--- src/rtl/shift_pkg.sv ---
// Shared definitions for the sequential shift engine: op codes, FSM states, default sizes.
package shift_pkg;

  localparam int unsigned WIDTH = 16;
  localparam int unsigned AMT_W = 4;

  localparam logic [2:0] SH_LSL = 3'b000;
  localparam logic [2:0] SH_LSR = 3'b001;
  localparam logic [2:0] SH_ASL = 3'b010;
  localparam logic [2:0] SH_ASR = 3'b011;
  localparam logic [2:0] SH_ROL = 3'b100;
  localparam logic [2:0] SH_ROR = 3'b101;
  localparam logic [2:0] SH_RCL = 3'b110;
  localparam logic [2:0] SH_RCR = 3'b111;

  typedef enum logic [1:0] {
    ST_IDLE  = 2'd0,
    ST_SHIFT = 2'd1,
    ST_DONE  = 2'd2
  } state_t;

endpackage

--- src/rtl/shift_step.sv ---
// One-bit shift/rotate step on the {r, c} pair; purely combinational.
module shift_step
  import shift_pkg::*;
#(
  parameter int unsigned WIDTH = shift_pkg::WIDTH
) (
  input  logic [WIDTH-1:0] r,
  input  logic             c,
  input  logic [2:0]       op,
  output logic [WIDTH-1:0] r_next,
  output logic             c_next
);

  always_comb begin
    r_next = r;
    c_next = c;
    case (op)
      SH_LSL, SH_ASL: begin
        c_next = r[WIDTH-1];
        r_next = {r[WIDTH-2:0], 1'b0};
      end
      SH_LSR: begin
        c_next = r[0];
        r_next = {1'b0, r[WIDTH-1:1]};
      end
      SH_ASR: begin
        c_next = r[0];
        r_next = {r[WIDTH-1], r[WIDTH-1:1]};
      end
      SH_ROL: begin
        c_next = r[WIDTH-1];
        r_next = {r[WIDTH-2:0], r[WIDTH-1]};
      end
      SH_ROR: begin
        c_next = r[0];
        r_next = {r[0], r[WIDTH-1:1]};
      end
      SH_RCL: begin
        c_next = r[WIDTH-1];
        r_next = {r[WIDTH-2:0], c};
      end
      SH_RCR: begin
        c_next = r[0];
        r_next = {c, r[WIDTH-1:1]};
      end
      default: begin
        r_next = r;
        c_next = c;
      end
    endcase
  end

endmodule

--- src/rtl/shift_seq_unit.sv ---
// Handshaked multi-cycle shifter: accepts a request in IDLE, steps one bit per
// clock in SHIFT, and holds the result in DONE until the consumer takes it.
module shift_seq_unit
  import shift_pkg::*;
#(
  parameter int unsigned WIDTH = shift_pkg::WIDTH,
  parameter int unsigned AMT_W = shift_pkg::AMT_W
) (
  input  logic             clk,
  input  logic             rst,
  input  logic             in_valid,
  output logic             in_ready,
  input  logic [WIDTH-1:0] in0,
  input  logic [AMT_W-1:0] in1,
  input  logic [2:0]       shift_type,
  input  logic             carry_in,
  output logic             out_valid,
  input  logic             out_ready,
  output logic [WIDTH-1:0] shift_result,
  output logic             carry_out,
  output logic             busy
);

  state_t           r_state;
  state_t           w_next_state;
  logic [WIDTH-1:0] r_r;
  logic             r_c;
  logic [2:0]       r_op;
  logic [AMT_W-1:0] r_cnt;

  logic [WIDTH-1:0] w_r_next;
  logic             w_c_next;
  logic             w_accept;

  shift_step #(.WIDTH(WIDTH)) u_step (
    .r      (r_r),
    .c      (r_c),
    .op     (r_op),
    .r_next (w_r_next),
    .c_next (w_c_next)
  );

  assign w_accept = in_valid && (r_state == ST_IDLE);

  always_comb begin
    w_next_state = r_state;
    case (r_state)
      ST_IDLE:  if (w_accept) w_next_state = (in1 == '0) ? ST_DONE : ST_SHIFT;
      ST_SHIFT: if (r_cnt == AMT_W'(1)) w_next_state = ST_DONE;
      ST_DONE:  if (out_ready) w_next_state = ST_IDLE;
      default:  w_next_state = ST_IDLE;
    endcase
  end

  always_ff @(posedge clk) begin
    if (rst) r_state <= ST_IDLE;
    else     r_state <= w_next_state;
  end

  always_ff @(posedge clk) begin
    if (rst) begin
      r_r   <= '0;
      r_c   <= 1'b0;
      r_op  <= SH_LSL;
      r_cnt <= '0;
    end else if (w_accept) begin
      r_r   <= in0;
      r_c   <= carry_in;
      r_op  <= shift_type;
      r_cnt <= in1;
    end else if (r_state == ST_SHIFT) begin
      r_r   <= w_r_next;
      r_c   <= w_c_next;
      r_cnt <= r_cnt - AMT_W'(1);
    end
  end

  // Gated by rst so a request presented during reset is never handshaked.
  assign in_ready     = (r_state == ST_IDLE) && !rst;
  assign out_valid    = (r_state == ST_DONE);
  assign busy         = (r_state != ST_IDLE);
  assign shift_result = r_r;
  assign carry_out    = r_c;

endmodule

--- config.mk ---
export PLATFORM = ihp-sg13g2
export DESIGN_NAME = shift_seq_unit
export DESIGN_NICKNAME = d
export VERILOG_FILES = /design/src/rtl/shift_pkg.sv /design/src/rtl/shift_step.sv /design/src/rtl/shift_seq_unit.sv
export SDC_FILE = /design/constraint.sdc
export NUM_CORES = 1
export LEC_CHECK = 0
export BUFFER_PORTS_ARGS = -buffer_cell sg13g2_buf_2
export CORE_MARGIN = 20
export CORE_UTILIZATION = 54
export CTS_CLUSTER_DIAMETER = 30
export DETAILED_ROUTE_END_ITERATION = 16
export PLACE_DENSITY = 0.86
export REMOVE_ABC_BUFFERS = 1
export SLEW_MARGIN = 30
export SYNTH_ARGS = -nofsm -noshare
export SYNTH_HDL_FRONTEND = slang
export SYNTH_SLANG_ARGS = --single-unit
export TNS_END_PERCENT = 5
--- constraint.sdc ---
create_clock -name clk -period 1.3 [get_ports clk]
set_input_delay 0.065 -clock clk [delete_from_list [all_inputs] [get_ports clk]]
set_output_delay 0.065 -clock clk [all_outputs]
set_load 0.02 [all_outputs]
==> summary.txt, run 1 <==
Floorplan
  – Initial core utilization: 56.6%
  – Core ar.: 0.00538 mm^2
  – Die area: about 0.013 mm^2
  – Die Wd: 115 um
  – Site Rows: 19
  – Io pins: 48
  – Die Y: 115 um
  – Tapcells: 0

STA
  – Final hold violation count: 0
  – Setup TNS: 0 ns
  – Tcrit/Tclk final: 93.3%
  – Rel. slew slack: 90.4%
  – Setup violators final: 0
  – Final Skew: about 0.0041 ns
  – RSZ-0062 raised after global routing: false
  – Min cycle time layout: 1.21 ns
  – Max-fanout violation count: 0
  – Post-route setup slack: 0.0876 ns
  – Final Max Tran Viols: 0
  – Tightest Pin Transition: 0.242 ns
  – Fmax: 0.825 GHz

Global routing
  – GR Util All Layers: about 6.5%
  – Pin count of the biggest net entering global routing: 9
  – Initial antenna violation count: 0
  – First-pass GRT wire length: 9.32 mm
  – Vias in the first global route: 1474
  – Gr ovfl total: 0

Clocking
  – Total of cells resized after clock tree synthesis: 0
  – Clock tree from TritonCTS: done
  – H-tree levels: 2
  – CTS Sinks: 26
  – Cts bufs inserted: 5
  – Post-CTS Setup Repair Bufs: 0
  – Clk root buf: buf_4
  – Worst skew pair latency: roughly 0.2 ns
  – Clk slew on worst S/H paths: 0.05 ns
  – Clock buffer depth: 2
  – Hold-fix buffers, CTS: 0

Cells and area
  – Ratio of cells with drive above 1 in the final layout: 23.5%
  – Cell area after layout: 0.00365 mm^2
  – Most common cell after layout, fill and taps aside: buf_2
  – Most frequent cells in the layout: buf_2 (47), mux2_1 (29), dfrbpq_1 (26), tiehi (26), and2_1 (19)
  – Diodes inserted: 0
  – Fin nets: 283
  – Area Growth Syn to Fin: 20.1%

Drt
  – WL/cell: 23.8 um
  – Average vias per placed instance: 5.51
  – Post-DRT Antenna Nets: 0
  – Residual DRC: 0
  – Vias: around 1400
  – Initial DRC count: 107
  – Total wire length: 6.07 mm
  – 1st-pass router iterations: 4

Yosys
  – Cells after synthesis: between 150 and 200
  – Mapped Area: just over 0.003 mm^2
  – Sequential-to-total area share from yosys stat: 41.9%
  – Netlist cell types: 31
  – FF+latch count, synth: 26
  – Synth Warn #: 1
  – Syn avg cell area: between 15 and 20 um^2

Setup path
  – Critical Path, Cell by Cell: inv_1 > nand2_1 > nor2_2 > buf_1 > a21o_1
  – CP max stage cell: dfrbpq_1
  – Startpoint types: flop
  – Crit path arrival time: 1.29 ns
  – WS Path Type: flop to flop
  – CP Capture Type: flop
  – Slowest stage delay, CP: 0.25 ns
  – Worst Path Max Fanout: 8
  – CP Data Required Time: 1.38 ns

Job
  – Max-Cap Viols: 0

Placement
  – Input/output buffers: 47
  – Cell Area, Placed: 0.00357 mm^2
  – GPL Wtd Cong: 0.525
  – Pre-CTS setup slack: 0.141 ns
  – DP Wirelength: 4.91 mm

Power and ir drop
  – PD cells: ~560 mW/mm^2
  – Leak: 0.125 uW
  – Peak VDD IR: 4650 uV

Worst hold path
  – Hold Crit Class: input pin to flop

Outcome
  – Status: complete, no violations
==> cell families (layout without fill, tap and decap cells) <==
kind of cell | Yosys count | after routing | share of synthesized area, %
compound gates | 33 | 33 | 12.3
xor+xnor | 1 | 1 | 0.477
buf+inv | 18 | 73 | 6.68
flops | 26 | 26 | 41.9
mux | 32 | 32 | 19.3
other cells | 1 | 26 | 0.239
simple gates | 64 | 64 | 19.2
==> power by group <==
group	switching, uW	internal [uW]
Combinational	232	237
Clock	176	147
Sequential	61.0	1200
Total	469	1580
==> sequential cells by signal (all words and copies together), names as in the netlist <==
name and flops:
r_op 3, r_state 2, shift_result 16, carry_out 1, r_cnt 4
==> worst paths after layout <==
kind | start | cells after the start | slack, ns | endpoint
setup / recovery | r_state[1]$_SDFFE_PP0P_ | 5 | 0.09 | shift_result[7]$_SDFFE_PP0P_
hold / removal | shift_type[2] | 3 | 0.04 | r_op[2]$_SDFFE_PP0P_
setup reg to reg | r_state[1]$_SDFFE_PP0P_ | 5 | 0.09 | shift_result[7]$_SDFFE_PP0P_
hold reg to reg | r_op[2]$_SDFFE_PP0P_ | 2 | 0.34 | r_op[2]$_SDFFE_PP0P_
==> critical path, delay by kind of cell (launching register included) <==
kind	cells	cell delay [ns]
compound gates	1	0.15
flops	1	0.25
simple gates	2	0.36
buf+inv	2	0.34
==> Yosys cell counts (all sizes together) <==
library cell | count | area share [%]
nand3 | 3 | 0.89
o21ai | 4 | 1.2
inv | 8 | 1.4
a221oi | 2 | 0.95
and2 | 19 | 5.7
a21o | 16 | 6.7
nor3 | 4 | 1.2
nand2 | 12 | 3.0
nand2b | 5 | 1.5
a21oi | 11 | 3.5
nor4 | 2 | 0.72
or2 | 1 | 0.36
nand3b | 1 | 0.42
xnor2 | 1 | 0.48
nor2b | 2 | 0.60
nand4 | 3 | 1.1
or4 | 2 | 0.95
tiehi | 1 | 0.24
and4 | 1 | 0.48
nor2 | 9 | 2.4
mux2 | 32 | 19
dfrbpq | 26 | 42
buf | 10 | 5.2
==> cell type report <==
type                            count  area [um^2]
Clock buffer                        5         72.6
Inverter                            8         43.5
Fill cell                         278         1720
Tie cell                           26          189
Clock inverter                      2         10.9
Sequential cell                    26         1270
Timing Repair Buffer               58          506
Multi-Input combinational cell    130         1560
==> through the flow <==
step / hold WS, ns / util (%) / instances / power, uW
after detailed placement: 0.243 / 66.4 / 248 / 1740
after global routing: 0.0318 / 67.9 / 255 / 2140
after global placement: 0.236 / 66.4 / 248 / 1720
after floorplan: 0.118 / - / 190 / 1570
final: 0.0362 / 67.9 / 255 / 2050
after CTS: 0.0305 / 67.9 / 255 / 2050
==> layer usage <==
layer,up-vias,wire [um],GRT usage [%]
Metal3,21,2630,9.86
Metal4,0,106,0
Metal2,616,3330,17.1
Metal1,767,-,-
Metal5,-,0,0
No activity file was read; power rests on OpenSTA's default activity.
==> run 2, diff against run 1 <==
--- a/config.mk
+++ b/config.mk
@@ -11,6 +11,7 @@
 export CTS_CLUSTER_DIAMETER = 30
 export DETAILED_ROUTE_END_ITERATION = 16
 export PLACE_DENSITY = 0.86
+export RECOVER_POWER = 100
 export REMOVE_ABC_BUFFERS = 1
 export SLEW_MARGIN = 30
 export SYNTH_ARGS = -nofsm -noshare
==> summary.txt, run 2 (synthesis results as in run 1) <==
Outcome
  – Status: complete, no violations

Drt
  – Total wire length: 6.05 mm (-0.35%)
  – 1st-pass router iterations: 4 (unchanged)
  – Metal4 wire len: 111 um (+4.7%)
  – Metal2 Wirelength: 3.31 mm (-0.69%)
  – Average vias per placed instance: 5.50 (-0.14%)
  – Post-DRT Antenna Nets: 0 (unchanged)
  – Initial DRC count: 100 (-6.5%)
  – Metal3 wire len: 2.63 mm (about the same)
  – WL/cell: 23.7 um (-0.35%)
  – Vias: 1402 (-0.14%)
  – Residual DRC: 0 (unchanged)

Power and ir drop
  – Internal cell power: 1570 uW (-0.74%)
  – Comb pwr share: 22.5% (-0.4 points)
  – Peak VDD IR: 4650 uV (about the same)
  – Net Switching: 466 uW (-0.78%)
  – Leak: 0.124 uW (-0.65%)
  – Seq pwr share: 61.8% (+0.4 points)
  – PD cells: 562 mW/mm^2 (+0.20%)
  – Part of the power in the clock network: 15.8% (about the same)
  – Switching share of power: 22.9% (about the same)

Floorplan
  – Die Wd: 115 um (unchanged)
  – Io pins: 48 (unchanged)
  – Core ar.: 0.00538 mm^2 (unchanged)
  – Tapcells: 0 (unchanged)
  – Die Y: 115 um (unchanged)
  – Initial core utilization: 56.6% (unchanged)
  – Site Rows: 19 (unchanged)
  – Die area: 0.0132 mm^2 (unchanged)

Setup path
  – Startpoint types: flop
  – CP max stage cell: dfrbpq_1
  – CP Capture Type: flop
  – Slowest stage delay, CP: 0.25 ns (about the same)
  – CP Data Required Time: 1.38 ns (about the same)
  – Crit path arrival time: 1.29 ns (about the same)
  – Kind of cell adding the most delay to the critical path: simple AND/OR/NAND/NOR gates
  – Worst Path Max Fanout: 8 (unchanged)
  – WS Path Type: flop to flop
  – Critical Path, Cell by Cell: inv_1 > nand2_1 > nor2_2 > buf_1 > a21o_1
  – Buf+Inv Stages, Crit Path: 2 (unchanged)

Cells and area
  – Ratio of cells with drive above 1 in the final layout: 16.1% (-7.5 points)
  – Util after Layout: 67.3% (-0.64 points)
  – Diodes inserted: 0 (unchanged)
  – Fillers: 289 (+4.0%)
  – Max FFs per register: 16 (unchanged)
  – Register area: 0.00127 mm^2 (unchanged)
  – Most common cell after layout, fill and taps aside: buf_1
  – Area Growth Syn to Fin: 19.0%
  – Most frequent cells in the layout: buf_1 (30), mux2_1 (29), buf_2 (28), dfrbpq_1 (26), tiehi (26)
  – Area of the multi-input gates: 0.00156 mm^2 (unchanged)
  – Fin nets: 283 (unchanged)

Global routing
  – First-pass GRT wire length: 9.32 mm (unchanged)
  – Gr ovfl total: 0 (unchanged)
  – Pin count of the biggest net entering global routing: 9 (unchanged)
  – Initial antenna violation count: 0 (unchanged)
  – Vias in the first global route: 1474 (unchanged)
  – GR Util All Layers: 6.52% (unchanged)

Clocking
  – Cts bufs inserted: 5 (unchanged)
  – Clock tree from TritonCTS: done
  – Worst skew pair latency: 0.20 ns (about the same)
  – H-tree levels: 2 (unchanged)
  – CTS Sinks: 26 (unchanged)
  – Clk slew on worst S/H paths: 0.05 ns (about the same)
  – Clock buffer depth: 2 (unchanged)
  – Total of cells resized after clock tree synthesis: 0 (unchanged)
  – Post-CTS Setup Repair Bufs: 0 (unchanged)
  – Clk root buf: buf_4
  – Hold-fix buffers, CTS: 0 (unchanged)

STA
  – Fmax: 0.830 GHz (+0.65%)
  – RSZ-0062 raised after global routing: false
  – Min cycle time layout: 1.20 ns (-0.00781 ns)
  – Tightest Pin Transition: 0.243 ns (+0.00112 ns)
  – Setup TNS: 0 ns (unchanged)
  – Final Skew: 0.00375 ns (-0.000371 ns)
  – Rel. slew slack: 90.3% (about the same)
  – Setup violators final: 0 (unchanged)
  – Tcrit/Tclk final: 92.7% (-0.60 points)
  – Final Max Tran Viols: 0 (unchanged)
  – Max-fanout violation count: 0 (unchanged)
  – Final hold violation count: 0 (unchanged)

Placement
  – DP Wirelength: 4.91 mm (unchanged)
  – Input/output buffers: 47 (unchanged)
  – GPL Wtd Cong: 0.525 (unchanged)

Job
  – Max-Cap Viols: 0 (unchanged)

Worst hold path
  – Hold Crit Class: input pin to flop
[run 2: cell count changes in the layout (fill, tap and decap cells not counted)]
cell,delta
buf_2,-19
buf_1,+19
[run 2: per-stage QoR]
stage / std cells / power [uW] / setup slack (ns) / hold WS [ns] / instance area [um^2]
final: 255 / 2040 / 0.0954 / 0.0362 / 3620
after global routing: 255 / 2120 / 0.0167 / 0.0318 / 3620
after CTS: 255 / 2050 / 0.111 / 0.0305 / 3650
after detailed placement: 248 / 1740 / 0.141 / 0.243 / 3570
after global placement: 248 / 1720 / 0.183 / 0.236 / 3570
after floorplan: 190 / 1570 / 0.238 / 0.118 / 3060
[run 2: worst paths after layout]
kind / startpoint / end / slack (ns) / cells after the start
max: r_state[1]$_SDFFE_PP0P_ / shift_result[7]$_SDFFE_PP0P_ / 0.1 / 5
min: shift_type[2] / r_op[2]$_SDFFE_PP0P_ / 0.04 / 3
max reg2reg: r_state[1]$_SDFFE_PP0P_ / shift_result[7]$_SDFFE_PP0P_ / 0.1 / 5
min reg2reg: carry_out$_SDFFE_PP0P_ / carry_out$_SDFFE_PP0P_ / 0.34 / 2
[run 2: routing by layer]
| metal | vias to the layer above | share of wire (%) | global-route usage (%) |
|---|---|---|---|
| Metal3 | 22 | 43 | 9.86 |
| Metal1 | 768 | - | - |
| Metal5 | - | 0 | 0 |
| Metal4 | 0 | 1.8 | 0 |
| Metal2 | 612 | 55 | 17.1 |
[run 2: layout make-up]
type                    instances  area share, %
flip-flops and latches         26           35.2
repair buffers                 58           13.0
clock inverters                 2          0.301
inverters                       8           1.20
tie cells                      26           5.21
multi-input cells             130           43.1
clock buffers                   5           2.01
[run 2: power by group through the flow]
stage	Clock (uW)	Sequential, uW	Combinational (uW)
6_report	321	1260	457
5_1_grt	361	1270	497
4_1_cts	328	1260	469
3_5_place_dp	0	1270	464
3_3_place_gp	0	1270	452
2_1_floorplan	0	1300	276
[run 2: worst register-to-register path: stages (launching register included)]
cell and delay (ns):
dfrbpq_1 0.25, inv_1 0.12, nand2_1 0.15, nor2_2 0.20
buf_1 0.22, a21o_1 0.15
==> run 3, diff against run 2 <==
--- a/config.mk
+++ b/config.mk
@@ -6,7 +6,6 @@
 export NUM_CORES = 1
 export LEC_CHECK = 0
 export BUFFER_PORTS_ARGS = -buffer_cell sg13g2_buf_2
-export CORE_MARGIN = 20
 export CORE_UTILIZATION = 54
 export CTS_CLUSTER_DIAMETER = 30
 export DETAILED_ROUTE_END_ITERATION = 16
==> summary.txt, run 3 (synthesis results as in run 1) <==
STA
  – Final Skew: 0.00552 ns (+0.00176 ns)
  – Tcrit/Tclk final: 87.0% (-5.6 points)
  – Post-route setup slack: 0.169 ns (+0.0732 ns)
  – Max-fanout violation count: 0 (unchanged)
  – Rel. slew slack: 91.1% (+0.81 points)
  – RSZ-0062 raised after global routing: false
  – Min cycle time layout: 1.13 ns (-0.0732 ns)
  – Setup violators final: 0 (unchanged)
  – Tightest Pin Transition: 0.223 ns (-0.0204 ns)
  – Final hold violation count: 0 (unchanged)
  – Fmax: 0.884 GHz (+6.5%)
  – Setup TNS: 0 ns (unchanged)
  – Final Max Tran Viols: 0 (unchanged)

Setup path
  – Critical Path, Cell by Cell: nor2_2 > nand2_2 > buf_1 > mux2_2 > a21o_1
  – CP max stage cell: dfrbpq_1
  – Startpoint types: flop
  – Worst Path Max Fanout: 8 (unchanged)
  – Slowest stage delay, CP: 0.27 ns (+0.02 ns)
  – CP Data Required Time: 1.39 ns (about the same)
  – Buf+Inv Stages, Crit Path: 1 (-1)
  – Kind of cell adding the most delay to the critical path: flip-flops
  – Crit path arrival time: 1.22 ns (-0.07 ns)
  – CP Capture Type: flop
  – WS Path Type: flop to flop
  – R2R setup slack: 0.17 ns (+0.07 ns)

Floorplan
  – Die Wd: 110 um (-4.3%)
  – Die area: 0.0121 mm^2 (-8.5%)
  – Site Rows: 19 (unchanged)
  – Die Y: 110 um (-4.3%)
  – Io pins: 48 (unchanged)
  – Initial core utilization: 56.9% (+0.37 points)
  – Tapcells: 0 (unchanged)
  – Core ar.: 0.00534 mm^2 (-0.64%)

Clocking
  – Post-CTS Setup Repair Bufs: 0 (unchanged)
  – Cts bufs inserted: 5 (unchanged)
  – Clk root buf: buf_4
  – Total of cells resized after clock tree synthesis: 0 (unchanged)
  – H-tree levels: 2 (unchanged)
  – Hold-fix buffers, CTS: 0 (unchanged)
  – Clock buffer depth: 2 (unchanged)
  – Worst skew pair latency: 0.20 ns (about the same)
  – Clk slew on worst S/H paths: 0.05 ns (about the same)
  – Clock tree from TritonCTS: done
  – CTS Sinks: 26 (unchanged)

Global routing
  – Initial antenna violation count: 0 (unchanged)
  – GR Util All Layers: 7.23% (+0.71 points)
  – Gr ovfl total: 0 (unchanged)
  – Vias in the first global route: 1507 (+2.2%)
  – First-pass GRT wire length: 9.69 mm (+4.0%)
  – Pin count of the biggest net entering global routing: 9 (unchanged)

Placement
  – Post-Place Cells: 249 (+0.40%)
  – GPL Wtd Cong: 0.506 (-3.5%)
  – Cell Area, Placed: 0.00358 mm^2 (+0.30%)
  – DP Wirelength: 4.74 mm (-3.4%)
  – Input/output buffers: 47 (unchanged)
  – Pre-CTS setup slack: 0.197 ns (+0.0560 ns)

Cells and area
  – Most frequent cells in the layout: buf_1 (31), mux2_1 (29), buf_2 (28), dfrbpq_1 (26), tiehi (26)
  – Most common cell after layout, fill and taps aside: buf_1
  – Diodes inserted: 0 (unchanged)
  – Fillers: 271 (-6.2%)
  – Finished Layout Cells: 256 (+0.39%)
  – Max FFs per register: 16 (unchanged)
  – Ratio of cells with drive above 1 in the final layout: 16.0% (-0.063 points)
  – Util after Layout: 67.9% (+0.57 points)
  – Fin nets: 284 (+0.35%)
  – Area Growth Syn to Fin: 19.2%
  – Cell area after layout: 0.00363 mm^2 (+0.20%)

Power and ir drop
  – PD cells: 562 mW/mm^2 (about the same)
  – Switching share of power: 23.0% (+0.12 points)
  – Leak: 0.126 uW (+1.4%)
  – Comb pwr share: 22.0% (-0.5 points)
  – Internal cell power: 1570 uW (about the same)
  – Peak VDD IR: 3170 uV (-32%)
  – Seq pwr share: 62.0% (+0.2 points)
  – Part of the power in the clock network: 16.1% (+0.3 points)
  – Net Switching: 469 uW (+0.67%)

Drt
  – Total wire length: 5.89 mm (-2.6%)
  – WL/cell: 23.0 um (-3.0%)
  – Post-DRT Antenna Nets: 0 (unchanged)
  – Vias: 1434 (+2.3%)
  – 1st-pass router iterations: 4 (unchanged)
  – Average vias per placed instance: 5.60 (+1.9%)
  – Residual DRC: 0 (unchanged)
  – Initial DRC count: 79 (-21%)

Outcome
  – Status: complete, no violations

Worst hold path
  – Hold Crit Class: input pin to flop

Job
  – Max-Cap Viols: 0 (unchanged)
run 3: through the flow:
step / total power [uW] / hold slack, ns
2_1_floorplan: 1570 / 0.118
3_3_place_gp: 1720 / 0.231
3_5_place_dp: 1740 / 0.236
4_1_cts: 2060 / 0.0235
5_1_grt: 2130 / 0.0240
6_report: 2040 / 0.0291
run 3: final timing paths:
kind	from	to	cells after the start
min	rst	r_op[2]$_SDFFE_PP0P_	2
max	r_state[1]$_SDFFE_PP0P_	shift_result[13]$_SDFFE_PP0P_	5
min reg2reg	r_op[2]$_SDFFE_PP0P_	r_op[2]$_SDFFE_PP0P_	2
max reg2reg	r_state[1]$_SDFFE_PP0P_	shift_result[13]$_SDFFE_PP0P_	5
run 3: area by class of cell:
type / count / area, um^2 / area share [%]
Sequential cell: 26 / 1270 / 35.1
Clock inverter: 2 / 10.9 / 0.300
Multi-Input combinational cell: 130 / 1560 / 43.0
Timing Repair Buffer: 59 / 479 / 13.2
Clock buffer: 5 / 72.6 / 2.00
Tie cell: 26 / 189 / 5.20
Inverter: 8 / 43.5 / 1.20
run 3: worst register-to-register path, stage delays in order, from the launching register on:
cell and delay [ns]:
dfrbpq_1 0.27, nor2_2 0.10, nand2_2 0.08, buf_1 0.22, mux2_2 0.23, a21o_1 0.12
run 3: power groups by stage:
stage,registers [uW],clock network (uW),logic (uW)
finish,1260,327,448
CTS,1260,334,462
detailed placement,1280,0,459
global route,1270,367,493
global placement,1280,0,449
floorplan,1300,0,276
run 3: per-layer routing:
layer,GRT usage (%),wire (um),up-vias,share of wire [%]
Metal5,0,0,-,0
Metal2,18.8,3200,653,54
Metal3,11.2,2620,18,45
Metal4,0,65,0,1.1
Metal1,-,-,763,-
